$ cat config.mk
export PLATFORM = asap7
export DESIGN_NAME = me_lsu
export DESIGN_NICKNAME = d
export VERILOG_FILES = /design/src/rtl/me_lsu.sv
export SDC_FILE = /design/constraint.sdc
export NUM_CORES = 1
export LEC_CHECK = 0
export ABC_AREA = 1
export BUFFER_PORTS_ARGS = -buffer_cell BUFx2_ASAP7_75t_R
export CORE_MARGIN = 1
export CORE_UTILIZATION = 37
export CORNER = BC
export DETAILED_ROUTE_END_ITERATION = 7
export HOLD_SLACK_MARGIN = 10.0
export PLACE_DENSITY = 0.66
export SLEW_MARGIN = 10
export SYNTH_ARGS = -nofsm -noshare
export SYNTH_HDL_FRONTEND = slang
export SYNTH_SLANG_ARGS = --single-unit
export TNS_END_PERCENT = 100
$ cat constraint.sdc
# times in ps, capacitances in fF
create_clock -name clk -period 220 [get_ports clk]
set_input_delay 44 -clock clk [delete_from_list [all_inputs] [get_ports clk]]
set_output_delay 44 -clock clk [all_outputs]
set_load 2 [all_outputs]
$ cat src/rtl/me_lsu.sv
// Memory-stage load/store unit: one instruction at a time, variable-latency
// data-memory handshake, load alignment/extension and a registered writeback result.
module me_lsu #(
  parameter int unsigned WORD_W     = 32,
  parameter int unsigned ADDR_W     = 32,
  parameter int unsigned INSTR_W    = 32,
  parameter int unsigned REG_IDX_W  = 5,
  parameter int unsigned DEST_SRC_W = 2,
  parameter int unsigned MEM_OP_W   = 4
) (
  input  logic                  clk,
  input  logic                  clr_n,
  input  logic                  flush,
  input  logic                  i_valid,
  output logic                  o_ready,
  input  logic [ADDR_W-1:0]     i_pc,
  input  logic [INSTR_W-1:0]    i_instr,
  input  logic [DEST_SRC_W-1:0] i_dest_src,
  input  logic [REG_IDX_W-1:0]  i_dest_reg,
  input  logic [WORD_W-1:0]     i_alu_eval,
  input  logic [WORD_W-1:0]     i_store_data,
  input  logic [MEM_OP_W-1:0]   i_mem_op,
  output logic                  o_mem_req,
  output logic                  o_mem_we,
  output logic [ADDR_W-1:0]     o_mem_addr,
  output logic [WORD_W-1:0]     o_mem_wdata,
  output logic [WORD_W/8-1:0]   o_mem_be,
  input  logic                  i_mem_gnt,
  input  logic                  i_mem_rvalid,
  input  logic [WORD_W-1:0]     i_mem_rdata,
  output logic                  o_valid,
  input  logic                  i_ready,
  output logic [ADDR_W-1:0]     o_pc,
  output logic [INSTR_W-1:0]    o_instr,
  output logic [DEST_SRC_W-1:0] o_dest_src,
  output logic [REG_IDX_W-1:0]  o_dest_reg,
  output logic [WORD_W-1:0]     o_dest_data,
  output logic                  o_misaligned
);

  localparam int unsigned NB = WORD_W / 8;
  localparam int unsigned NH = NB / 2;
  localparam int unsigned LB = $clog2(NB);

  localparam logic [DEST_SRC_W-1:0] DEST_SRC_NONE = DEST_SRC_W'(0);
  localparam logic [DEST_SRC_W-1:0] DEST_SRC_ALU  = DEST_SRC_W'(1);

  localparam logic [MEM_OP_W-1:0] MEM_OP_RD_BYTE  = MEM_OP_W'(1);
  localparam logic [MEM_OP_W-1:0] MEM_OP_RD_UBYTE = MEM_OP_W'(2);
  localparam logic [MEM_OP_W-1:0] MEM_OP_RD_HALF  = MEM_OP_W'(3);
  localparam logic [MEM_OP_W-1:0] MEM_OP_RD_UHALF = MEM_OP_W'(4);
  localparam logic [MEM_OP_W-1:0] MEM_OP_RD_WORD  = MEM_OP_W'(5);
  localparam logic [MEM_OP_W-1:0] MEM_OP_WR_BYTE  = MEM_OP_W'(6);
  localparam logic [MEM_OP_W-1:0] MEM_OP_WR_HALF  = MEM_OP_W'(7);
  localparam logic [MEM_OP_W-1:0] MEM_OP_WR_WORD  = MEM_OP_W'(8);

  typedef enum logic [1:0] {S_IDLE, S_REQ, S_WAIT} state_e;

  state_e                state_q, state_d;
  logic                  kill_q, kill_d;
  logic                  wr_q, wr_d;
  logic [MEM_OP_W-1:0]   op_q, op_d;
  logic [LB-1:0]         lane_q, lane_d;
  logic [DEST_SRC_W-1:0] src_q, src_d;
  logic [REG_IDX_W-1:0]  reg_q, reg_d;
  logic [ADDR_W-1:0]     pc_q, pc_d;
  logic [INSTR_W-1:0]    instr_q, instr_d;

  logic                  valid_d, mis_d, req_d, we_d;
  logic [ADDR_W-1:0]     out_pc_d, addr_d;
  logic [INSTR_W-1:0]    out_instr_d;
  logic [DEST_SRC_W-1:0] out_src_d;
  logic [REG_IDX_W-1:0]  out_reg_d;
  logic [WORD_W-1:0]     out_data_d, wdata_d;
  logic [NB-1:0]         be_d;

  logic                  accept;
  logic                  in_rd, in_wr, in_mis;
  logic [LB-1:0]         in_lane;
  logic [NB-1:0]         in_be;
  logic [WORD_W-1:0]     in_wdata;
  logic [ADDR_W-1:0]     in_addr;
  logic [WORD_W-1:0]     rd_shift, ld_data;

  logic                  ld, ld_from_in, ld_mis;
  logic [DEST_SRC_W-1:0] ld_src;
  logic [WORD_W-1:0]     ld_wdata;

  assign o_ready = (state_q == S_IDLE) && (!o_valid || i_ready) && !flush;
  assign accept  = i_valid && o_ready;
  assign rd_shift = i_mem_rdata >> {lane_q, 3'b000};

  // Decode the incoming op: direction, alignment, lane enables, replicated store data
  always_comb begin
    in_rd    = 1'b0;
    in_wr    = 1'b0;
    in_mis   = 1'b0;
    in_lane  = i_alu_eval[LB-1:0];
    in_be    = '0;
    in_wdata = '0;
    in_addr  = ADDR_W'(i_alu_eval);
    in_addr[LB-1:0] = '0;
    case (i_mem_op)
      MEM_OP_RD_BYTE, MEM_OP_RD_UBYTE: begin
        in_rd = 1'b1;
        in_be = NB'(1) << in_lane;
      end
      MEM_OP_RD_HALF, MEM_OP_RD_UHALF: begin
        in_rd  = 1'b1;
        in_mis = in_lane[0];
        in_be  = NB'(3) << in_lane;
      end
      MEM_OP_RD_WORD: begin
        in_rd  = 1'b1;
        in_mis = |in_lane;
        in_be  = '1;
      end
      MEM_OP_WR_BYTE: begin
        in_wr    = 1'b1;
        in_be    = NB'(1) << in_lane;
        in_wdata = {NB{i_store_data[7:0]}};
      end
      MEM_OP_WR_HALF: begin
        in_wr    = 1'b1;
        in_mis   = in_lane[0];
        in_be    = NB'(3) << in_lane;
        in_wdata = {NH{i_store_data[15:0]}};
      end
      MEM_OP_WR_WORD: begin
        in_wr    = 1'b1;
        in_mis   = |in_lane;
        in_be    = '1;
        in_wdata = i_store_data;
      end
      default: ;
    endcase
  end

  // Align the returned word to the captured lane and extend
  always_comb begin
    case (op_q)
      MEM_OP_RD_BYTE:  ld_data = WORD_W'($signed(rd_shift[7:0]));
      MEM_OP_RD_UBYTE: ld_data = WORD_W'(rd_shift[7:0]);
      MEM_OP_RD_HALF:  ld_data = WORD_W'($signed(rd_shift[15:0]));
      MEM_OP_RD_UHALF: ld_data = WORD_W'(rd_shift[15:0]);
      default:         ld_data = rd_shift;
    endcase
  end

  // Next-state and next-output logic
  always_comb begin
    state_d     = state_q;
    kill_d      = kill_q;
    wr_d        = wr_q;
    op_d        = op_q;
    lane_d      = lane_q;
    src_d       = src_q;
    reg_d       = reg_q;
    pc_d        = pc_q;
    instr_d     = instr_q;
    req_d       = o_mem_req;
    we_d        = o_mem_we;
    addr_d      = o_mem_addr;
    wdata_d     = o_mem_wdata;
    be_d        = o_mem_be;
    valid_d     = o_valid && !i_ready;
    mis_d       = o_misaligned;
    out_pc_d    = o_pc;
    out_instr_d = o_instr;
    out_src_d   = o_dest_src;
    out_reg_d   = o_dest_reg;
    out_data_d  = o_dest_data;
    ld          = 1'b0;
    ld_from_in  = 1'b0;
    ld_mis      = 1'b0;
    ld_src      = DEST_SRC_NONE;
    ld_wdata    = '0;

    case (state_q)
      S_IDLE: begin
        if (accept) begin
          wr_d    = in_wr;
          op_d    = i_mem_op;
          lane_d  = in_lane;
          src_d   = i_dest_src;
          reg_d   = i_dest_reg;
          pc_d    = i_pc;
          instr_d = i_instr;
          if (!in_rd && !in_wr) begin
            ld         = 1'b1;
            ld_from_in = 1'b1;
            ld_src     = i_dest_src;
            ld_wdata   = (i_dest_src == DEST_SRC_ALU) ? i_alu_eval : '0;
          end else if (in_mis) begin
            ld         = 1'b1;
            ld_from_in = 1'b1;
            ld_mis     = 1'b1;
          end else begin
            state_d = S_REQ;
            req_d   = 1'b1;
            we_d    = in_wr;
            addr_d  = in_addr;
            wdata_d = in_wdata;
            be_d    = in_be;
          end
        end
      end
      S_REQ: begin
        if (flush) kill_d = 1'b1;
        if (i_mem_gnt) begin
          req_d = 1'b0;
          we_d  = 1'b0;
          if (wr_q) begin
            state_d = S_IDLE;
            kill_d  = 1'b0;
            ld      = !(kill_q || flush);
          end else begin
            state_d = S_WAIT;
          end
        end
      end
      S_WAIT: begin
        if (flush) kill_d = 1'b1;
        if (i_mem_rvalid) begin
          state_d  = S_IDLE;
          kill_d   = 1'b0;
          ld       = !(kill_q || flush);
          ld_src   = src_q;
          ld_wdata = ld_data;
        end
      end
      default: state_d = S_IDLE;
    endcase

    if (ld) begin
      valid_d     = 1'b1;
      mis_d       = ld_mis;
      out_src_d   = ld_src;
      out_data_d  = ld_wdata;
      out_pc_d    = ld_from_in ? i_pc : pc_q;
      out_instr_d = ld_from_in ? i_instr : instr_q;
      out_reg_d   = ld_from_in ? i_dest_reg : reg_q;
    end
    if (flush) valid_d = 1'b0;
  end

  // State and output registers
  always_ff @(posedge clk or negedge clr_n) begin
    if (!clr_n) begin
      state_q      <= S_IDLE;
      kill_q       <= 1'b0;
      wr_q         <= 1'b0;
      op_q         <= '0;
      lane_q       <= '0;
      src_q        <= '0;
      reg_q        <= '0;
      pc_q         <= '0;
      instr_q      <= '0;
      o_mem_req    <= 1'b0;
      o_mem_we     <= 1'b0;
      o_mem_addr   <= '0;
      o_mem_wdata  <= '0;
      o_mem_be     <= '0;
      o_valid      <= 1'b0;
      o_misaligned <= 1'b0;
      o_pc         <= '0;
      o_instr      <= '0;
      o_dest_src   <= '0;
      o_dest_reg   <= '0;
      o_dest_data  <= '0;
    end else begin
      state_q      <= state_d;
      kill_q       <= kill_d;
      wr_q         <= wr_d;
      op_q         <= op_d;
      lane_q       <= lane_d;
      src_q        <= src_d;
      reg_q        <= reg_d;
      pc_q         <= pc_d;
      instr_q      <= instr_d;
      o_mem_req    <= req_d;
      o_mem_we     <= we_d;
      o_mem_addr   <= addr_d;
      o_mem_wdata  <= wdata_d;
      o_mem_be     <= be_d;
      o_valid      <= valid_d;
      o_misaligned <= mis_d;
      o_pc         <= out_pc_d;
      o_instr      <= out_instr_d;
      o_dest_src   <= out_src_d;
      o_dest_reg   <= out_reg_d;
      o_dest_data  <= out_data_d;
    end
  end

endmodule
== Yosys cells after proc, flatten, opt, wreduce, memory -nomap -nowiden ==
Index checks and enable logic that the tools add are counted.

* Equality and inequality tests: 20
* Shift-type cells: 3
* Muxes and demuxes: 52
* Bitwise operators: 2
* Reduce and logical (&&, ||, !) cells: 26

{| class="wikitable"
|+ Operators with widths
! operator !! number
|-
| $mux W32 || 6
|-
| $pmux W32 S4 || 1
|-
| $pmux W32 S3 || 1
|-
| $pmux W32 S2 || 1
|-
| $shr A32 B5 Y32 || 1
|-
| $mux W1 || 25
|-
| $eq A4 B3 Y1 const B || 5
|-
| $mux W2 || 9
|-
| $eq A4 B2 Y1 const B || 4
|-
| $pmux W4 S3 || 1
|-
| $ne A2 B2 Y1 const B || 5
|-
| $reduce_and A5 Y1 || 2
|-
| $reduce_or A3 Y1 || 3
|-
| $eq A4 B1 Y1 const B || 2
|-
| $pmux W1 S2 || 4
|-
| $logic_not A1 Y1 || 6
|-
| $pmux W2 S3 || 1
|-
| $logic_and A1 B1 Y1 || 5
|-
| $mux W5 || 1
|-
| $reduce_or A5 Y1 || 1
|-
| $eq A2 B1 Y1 const B || 2
|-
| $eq A4 B4 Y1 const B || 1
|-
| $pmux W2 S2 || 1
|-
| $reduce_and A4 Y1 || 1
|-
| other kinds (10) || 14
|}

* Flip-flop bits (word level): 254
* Input bits: 178
* Output and inout port bits: 176
* Logic and storage cells: 124

== Depth between registers and ports, before layout ==
Gate-level depths: netlist of the first run.

* Depth in word-level cells: 10
* Depth in mapped cells: 10
* Depth with buffers taken out: 9

== Worst setup path before layout of the first run ==
No wires, ideal clock.

* Kind: register -> register
* From: register state_q[1]
* To: register o_dest_data[23]
* Library setup time: 14.8 ps
* Data arrival time: 229.0 ps
* Data required time: 205.2 ps
* Setup slack: -23.9 ps
* Stages on the path, launching flop included: 9
* Path buffers: 2
* Period minus slack after synthesis: 243.9 ps
* Cell sequence: DFFASRHQNx1 AND2x2 NAND3x2 INVx1 BUFx3 AOI21x1 BUFx6f NOR2x2 NOR2x2

* Cells in the longest elaborated chain, start to end: 6
* Elaborated cells on any way between the ends: 10
* Classes of those cells: 2 x eq/ne; 4 x mux; 4 x reduce/logical

{| class="wikitable"
|+ Ends and longest elaborated chain
! what !! RTL line !! text
|-
| start, declared || 59 || <nowiki>state_e state_q, state_d;</nowiki>
|-
| start signal, assigned || 272 || <nowiki>state_q <= state_d;</nowiki>
|-
| $logic_not A2 Y1 || 89, 179 ||
|-
| $logic_and A1 B1 Y1 (2 in a row) || 89 || <nowiki>assign o_ready = (state_q == S_IDLE) && (!o_valid || i_ready) && !flush;</nowiki>
|-
| $logic_and A1 B1 Y1 || 90 || <nowiki>assign accept = i_valid && o_ready;</nowiki>
|-
| $mux W1 or $mux W32 (tied branches) || 181 || <nowiki>if (accept) begin</nowiki>
|-
| $pmux W1 S3 or $pmux W32 S2 (tied branches) || 179 || <nowiki>case (state_q)</nowiki>
|-
| end signal, assigned || 292 || <nowiki>o_dest_data <= out_data_d;</nowiki>
|-
| end, declared || 37 || <nowiki>output logic [WORD_W-1:0] o_dest_data,</nowiki>
|}

Parallel ways exist; a longest one is shown, timed or not.
A chain may end at the register's enable or synchronous reset.

== Worst setup path in the final report of the first run ==
* From: register state_q[0]
* To: register o_instr[9]

* Cells in the longest elaborated chain, start to end: 7
* Elaborated cells on any way between the ends: 10
* Classes of those cells: 2 x eq/ne; 4 x mux; 4 x reduce/logical

{| class="wikitable"
|+ Ends and longest elaborated chain
! what !! RTL line !! text
|-
| $logic_not A2 Y1 || 89, 179 ||
|-
| $logic_and A1 B1 Y1 (2 in a row) || 89 ||
|-
| $logic_and A1 B1 Y1 || 90 ||
|-
| $mux W1 || 181 ||
|-
| $mux W1 || 179 ||
|-
| $mux W32 || 241 || <nowiki>out_instr_d = ld_from_in ? i_instr : instr_q;</nowiki>
|-
| end signal, assigned || 289 || <nowiki>o_instr <= out_instr_d;</nowiki>
|-
| end, declared || 34 || <nowiki>output logic [INSTR_W-1:0] o_instr,</nowiki>
|}

Parallel ways exist; a longest one is shown, timed or not.

==> metrics.md, run 1 <==
| Metric | Value |
|---|---|
| Outcome | `complete, but fails checks` |
| Failing checks | `negative setup slack` |
| FP Rows | `90` |
| Combinational Power Share | `0.425` |
| GRT Overall Usage | `0.0954` |
| Largest family of logic cells by synthesized area | `simple AND/OR/NAND/NOR gates` |
| FMAX | `4.47 GHz` |
| Post-synth top flop | `DFFASRHQNx1` |
| Sw Share | `0.364` |
| Share of layout cells above drive strength 1 | `0.365` |
| Filler cells | `2958` |
| Synth top area share | `0.437` |
| H-tree lvl count | `1` |
| Clk pwr share | `0.212` |
| Final worst path period share | `1.02` |
| Net Sw Power | `2450 uW` |
| Register area share after synthesis | `0.437` |
| Core Area | `592 um2` |
| Largest cells by area after synthesis | `DFFASRHQNx1, NAND2x1, OAI21x1, INVx1, NOR2x1` |
| Mean Syn Cell Area | `0.129 um2` |
| Worst-path maximum fanout | `7` |
| Die area | `697 um2` |
| Pwr per Cell Area | `22400 nW/um2` |
| Pleak | `0.164 uW` |
| Slew @ Worst Pin | `103 ps` |
| Distinct cell type count after synthesis | `30` |
| Fin Hold WS | `12.6 ps` |
| Cell taking the most area after synthesis | `DFFASRHQNx1` |
| Setup CP Type | `reg2reg` |
| M4 wire length | `673 um` |
| Adder-Cell Fraction of Synth Area | `0` |
| Unrepaired setup endpoints after global routing | `true` |
| Global-route wire length before repair | `8.71 mm` |
| Slowest cell on crit path | `DFFASRHQNx1` |
| WL M2 | `2.09 mm` |
| Max rail drop VDD | `7.36 mV` |
| Die height | `26.4 um` |
| Clk buf depth | `3` |
| Register bit count reported by yosys | `254` |
| Post-Syn Area | `220 um2` |
| CP bufs+invs | `4` |
| Sequential power share | `0.363` |
| Final hold viol count | `0` |
| Critical Path RT | `268 ps` |
| Pre-CTS setup slack | `-28.8 ps` |
| Final setup viols | `31` |
| Detailed-route wire length per cell | `2.04 um` |
| Crit path cell chain | `INVx1, NOR2x1, NAND2x1, AOI21x1, BUFx6f, BUFx12f, BUFx12f, NOR2x1, AO21x1, OA21x2` |
| Final WL | `5.69 mm` |
| Worst skew pair latency | `64 ps` |
| Hold Path Class | `in2reg` |
| Ys Warns | `1` |
| Number of diodes | `0` |
| Compound-Gate Fraction of Synth Area | `0.218` |
| CP arrival | `272 ps` |
| Simple-Gate Fraction of Synth Area | `0.229` |
| DP HPWL | `4.17 mm` |
| Tmin final | `224 ps` |
| CTS Buf Count | `16` |
| Root buf cell | `BUFx8` |
| Drt initial violations | `344` |
| Post-DR vias/cell | `6.26` |
| Finished Layout Cells | `2797` |
| DRC Markers | `0` |
| Post-DP Area | `268 um2` |
| PnR worst setup slack | `-3.81 ps` |
| Crit path max-delay family | `buffers and inverters` |
| M3 wire len | `2.77 mm` |
| I/O pin count | `354` |
| Gp weighted congestion | `0.579` |
| Design area | `300 um2` |
| Nets | `2785` |
| Mapped Cells | `1713` |
| Inst Count DP | `2527` |
| Worst clock skew | `4.57 ps` |
| Die X | `26.4 um` |
| Clock slew at reported path FFs | `16 ps` |
| Largest net degree at the start of global routing | `39` |
| Internal power | `4280 uW` |
| Async set-reset flop share out of synthesis | `1.00` |
| I/O Buffers | `351` |
| CTS tree | `done` |
| Number of global-route vias before repair | `16600` |
| Crit end category | `flop` |
| Max-cap violations | `0` |
| Area Growth Syn to Fin | `36.3%` |
| Routed via count | `17500` |
| Drt pass-1 iters | `4` |
| Post-route ant nets | `0` |
| Worst slew margin | `0.678` |
| Final Max Tran Viols | `0` |
| XOR/XNOR Fraction of Synth Area | `0` |
| Slowest stage delay, CP | `52 ps` |
| Grt ovf | `0` |
| Initial core utilization | `0.372` |
| Startpoint Class | `flop` |
| CTS sink count | `254` |
==> synthesized netlist by cell type (2+ instances only) <==
cell type / instances
AND2x2: 15
AND3x1: 3
AO21x1: 156
AO22x1: 2
AO32x1: 9
AOI21x1: 39
AOI22x1: 9
BUFx2: 60
BUFx3: 8
BUFx4f: 7
BUFx6f: 17
DFFASRHQNx1: 254
INVx1: 384
INVx2: 3
NAND2x1: 234
NAND2x2: 5
NAND3x1: 5
NAND3x2: 2
NOR2x1: 189
NOR2x2: 25
NOR3x1: 36
OA21x2: 97
OAI21x1: 145
OR2x2: 3
==> worst min-delay path: cells and delay by family <==
kind                   cells  cell delay (ps)
AO/OA/AOI/OAI              1               11
AND/OR/NAND/NOR            1                6
buffers and inverters      3               30
==> power by group through the flow <==
| stage | registers, uW | clock network (uW) | logic, uW |
|---|---|---|---|
| after floorplan | 2430 | 0 | 1910 |
| after global placement | 2470 | 0 | 2640 |
| after detailed placement | 2470 | 0 | 2660 |
| after CTS | 2440 | 1450 | 2760 |
| after global routing | 2470 | 1500 | 3000 |
| final | 2450 | 1430 | 2860 |
==> layer usage <==
metal / GRT usage / vias up / part of all wire
M3: 0.194 / 1086 / 0.49
M2: 0.221 / 9532 / 0.37
M4: 0.0335 / 177 / 0.12
M7: 0 / - / 0
M5: 0.0175 / 0 / 0.028
M6: 0 / 0 / 0
M1: - / 6722 / -
==> path summary, 6_finish.rpt <==
check,start,endpoint,slack [ps],cells past startpoint
worst max-delay path,state_q[0],o_instr[9],-4,10
worst min-delay path,i_instr[23],o_instr[23],13,5
worst max register to register,state_q[0],o_instr[9],-4,10
worst min register to register,o_mem_addr[5],o_mem_addr[5],38,1
max in group asynchronous,clr_n,o_instr[1],162,3
min in group asynchronous,clr_n,o_pc[1],22,3
==> stage by stage <==
stage | total power [uW] | utilization | setup TNS, ps
5_1_grt | 6960 | 0.508 | -732
4_1_cts | 6650 | 0.493 | -10.3
2_1_floorplan | 4340 | - | -251
3_3_place_gp | 5110 | 0.452 | -3121
6_report | 6730 | 0.508 | -47.9
3_5_place_dp | 5130 | 0.452 | -3503
==> cells by family (layout without fill, tap and decap cells) <==
family	Yosys count	in the layout
buf+inv	481	1131
simple gates	517	517
other cells	2	256
flops	254	254
compound gates	459	459
==> layout make-up <==
type                    instances  area (um2)  share of cell area
multi-input cells             976         102               0.340
flip-flops and latches        254        96.3               0.320
repair buffers                715        61.7               0.205
inverters                     388        17.1              0.0571
tie cells                     256        11.2              0.0373
clock buffers                  21        5.83              0.0194
well taps                     180        5.25              0.0175
clock inverters                 7       0.802             0.00267
==> timing repair <==
item                                   in CTS  in global routing
hold buffers                              196                  1
cloned                                      8                 11
setup buffers                               8                 21
pin swaps                                   2                 28
resized for setup                          33                106
setup endpoints to repair                 132                182
endpoints found under the hold margin     263                  1
==> layout by cell type (no fill, tap or decap), types with 90 or more instances in the layout <==
master | Yosys | final
AO21x1 | 156 | 156
BUFx2 | 60 | 546
BUFx3 | 8 | 90
DFFASRHQNx1 | 254 | 254
INVx1 | 384 | 379
NAND2x1 | 234 | 201
NOR2x1 | 189 | 174
OA21x2 | 97 | 97
OAI21x1 | 145 | 145
TIEHIx1 | 1 | 254
No activity file was read; power rests on OpenSTA's default activity.
==> run 2, diff against run 1 <==
--- a/config.mk
+++ b/config.mk
@@ -12,7 +12,7 @@
 export CORNER = BC
 export DETAILED_ROUTE_END_ITERATION = 7
 export HOLD_SLACK_MARGIN = 10.0
-export PLACE_DENSITY = 0.66
+export PLACE_DENSITY = 0.64
 export SLEW_MARGIN = 10
 export SYNTH_ARGS = -nofsm -noshare
 export SYNTH_HDL_FRONTEND = slang
==> constraint.sdc (replaced) <==
# times in ps, capacitances in fF
create_clock -name clk -period 280 [get_ports clk]
set_input_delay 56 -clock clk [delete_from_list [all_inputs] [get_ports clk]]
set_output_delay 56 -clock clk [all_outputs]
set_load 2 [all_outputs]
==> run 2 against run 1 <==
Effect of this change:
- the flow now finishes without violations
- critical path depth is the same
- critical endpoint is now o_instr[25]
- non-clock buffer count shrank 237
- die area is the same
- worst hold slack gained 1.6 ps
- power shrank 24%
- routed wire length shrank 7.7%
- via count shrank 8.0%
==> metrics.md, run 2 (synthesis gave the netlist of run 1 again) <==
| Metric | Value |
|---|---|
| Worst-path maximum fanout | `27` |
| Root buf cell | `BUFx8` |
| Final worst path period share | `0.928` |
| Combinational Power Share | `0.400` |
| Gp weighted congestion | `0.579` |
| Area Growth Syn to Fin | `23.3%` |
| Share of layout cells above drive strength 1 | `0.276` |
| Final Max Tran Viols | `0` |
| Largest net degree at the start of global routing | `67` |
| Net Sw Power | `1840 uW` |
| Pwr per Cell Area | `18700 nW/um2` |
| Worst clock skew | `5.75 ps` |
| Post-DR vias/cell | `6.30` |
| FMAX | `3.85 GHz` |
| Number of diodes | `0` |
| Post-route ant nets | `0` |
| CP arrival | `307 ps` |
| Slew @ Worst Pin | `125 ps` |
| Most frequent cells in the layout | `BUFx2, INVx1, DFFASRHQNx1, TIEHIx1, NAND2x1` |
| Clk pwr share | `0.222` |
| Power after layout | `5090 uW` |
| Startpoint Class | `flop` |
| CP bufs+invs | `4` |
| Pleak | `0.133 uW` |
| PnR worst setup slack | `20.1 ps` |
| Outcome | `completed` |
| CTS tree | `done` |
| Max rail drop VDD | `5.43 mV` |
| CTS sink count | `254` |
| Core Area | `592 um2` |
| Nets | `2548` |
| Crit path cell chain | `INVx1, NOR2x1, INVx1, OR2x2, AOI21x1, BUFx6f, BUFx6f, NOR2x1, AO21x1, OA21x2` |
| WL M2 | `2.03 mm` |
| Design area | `272 um2` |
| Slowest stage delay, CP | `54 ps` |
| Post-CTS resize count | `0` |
| Setup TNS | `0 ps` |
| FP Rows | `90` |
| Number of global-route vias before repair | `15500` |
| Sequential power share | `0.378` |
| Initial core utilization | `0.372` |
| Max-cap violations | `0` |
| Crit path max-delay family | `buffers and inverters` |
| Global-route wire length before repair | `8.23 mm` |
| Clk buf depth | `3` |
| DP HPWL | `4.03 mm` |
| I/O pin count | `354` |
| Final WL | `5.26 mm` |
| Unrepaired setup endpoints after global routing | `false` |
| Clock slew at reported path FFs | `14 ps` |
| M3 wire len | `2.47 mm` |
| Die height | `26.4 um` |
| Final setup viols | `0` |
| Tmin final | `260 ps` |
| Routed via count | `16100` |
| Sw Share | `0.362` |
| Drt pass-1 iters | `4` |
| H-tree lvl count | `1` |
| Worst skew pair latency | `67 ps` |
| Worst slew margin | `0.609` |
| DRC Markers | `0` |
| Die area | `697 um2` |
| GRT Overall Usage | `0.0900` |
| Crit end category | `flop` |
| M4 wire length | `601 um` |
| Final hold viol count | `0` |
| Postcts setup bufs | `0` |
| Hold Path Class | `in2reg` |
| Drt initial violations | `342` |
| Pre-CTS setup slack | `7.17 ps` |
| Grt ovf | `0` |
| Internal power | `3250 uW` |
| I/O Buffers | `351` |
| Post-DP Area | `260 um2` |
| Setup CP Type | `reg2reg` |
| Critical Path RT | `327 ps` |
| CTS Buf Count | `16` |
| Detailed-route wire length per cell | `2.05 um` |
| Slowest cell on crit path | `DFFASRHQNx1` |
| Die X | `26.4 um` |
| Most common cell after layout, fill and taps aside | `BUFx2` |
| Fin Hold WS | `14.2 ps` |
-- run 2: path summary, 6_finish.rpt --
check	startpoint	endpoint	slack (ps)	depth (start not counted)
max	state_q[1]	o_instr[25]	20	10
max reg2reg	state_q[1]	o_instr[25]	20	10
min	i_instr[10]	o_instr[10]	14	4
max in group asynchronous	clr_n	instr_q[3]	177	4
min in group asynchronous	clr_n	o_pc[13]	19	3
min reg2reg	o_mem_addr[7]	o_mem_addr[7]	38	1
-- run 2: area by class of cell --
class                           count  area [um2]
Clock buffer                       21        5.95
Fill cell                        3053         320
Inverter                          388        17.1
Tap cell                          180        5.25
Multi-Input combinational cell    976        98.3
Sequential cell                   254        96.3
Tie cell                          256        11.2
Timing Repair Buffer              478        37.1
Clock inverter                      7       0.569
-- run 2: stage by stage --
stage / std cells / util
2_1_floorplan: 1967 / -
3_3_place_gp: 2465 / 0.440
3_5_place_dp: 2465 / 0.440
4_1_cts: 2557 / 0.459
5_1_grt: 2560 / 0.459
6_report: 2560 / 0.459
-- run 2: power by group through the flow --
stage	combinational [uW]	sequential (uW)	clock, uW
floorplan	1490	1910	0
global placement	2010	1940	0
detailed placement	2020	1950	0
CTS	2050	1920	1150
global route	2140	1940	1190
finish	2040	1920	1130
-- run 2: worst min-delay path: stages --
cell and delay [ps]:
BUFx2 10, INVx1 8, NAND2x1 7, OA21x2 11
-- run 2: repair_timing --
| item | 4_1_cts | 5_1_grt |
|---|---|---|
| hold buffers | 64 | 3 |
| endpoints found under the setup margin | 0 | 0 |
| hold endpoints to repair | 93 | 3 |
-- run 2: metal layers --
metal	track usage	vias up	part of all wire
M7	0	-	0
M6	0	0	0
M5	0.0162	0	0.029
M4	0.0360	166	0.11
M3	0.178	873	0.47
M2	0.211	8825	0.39
M1	-	6256	-
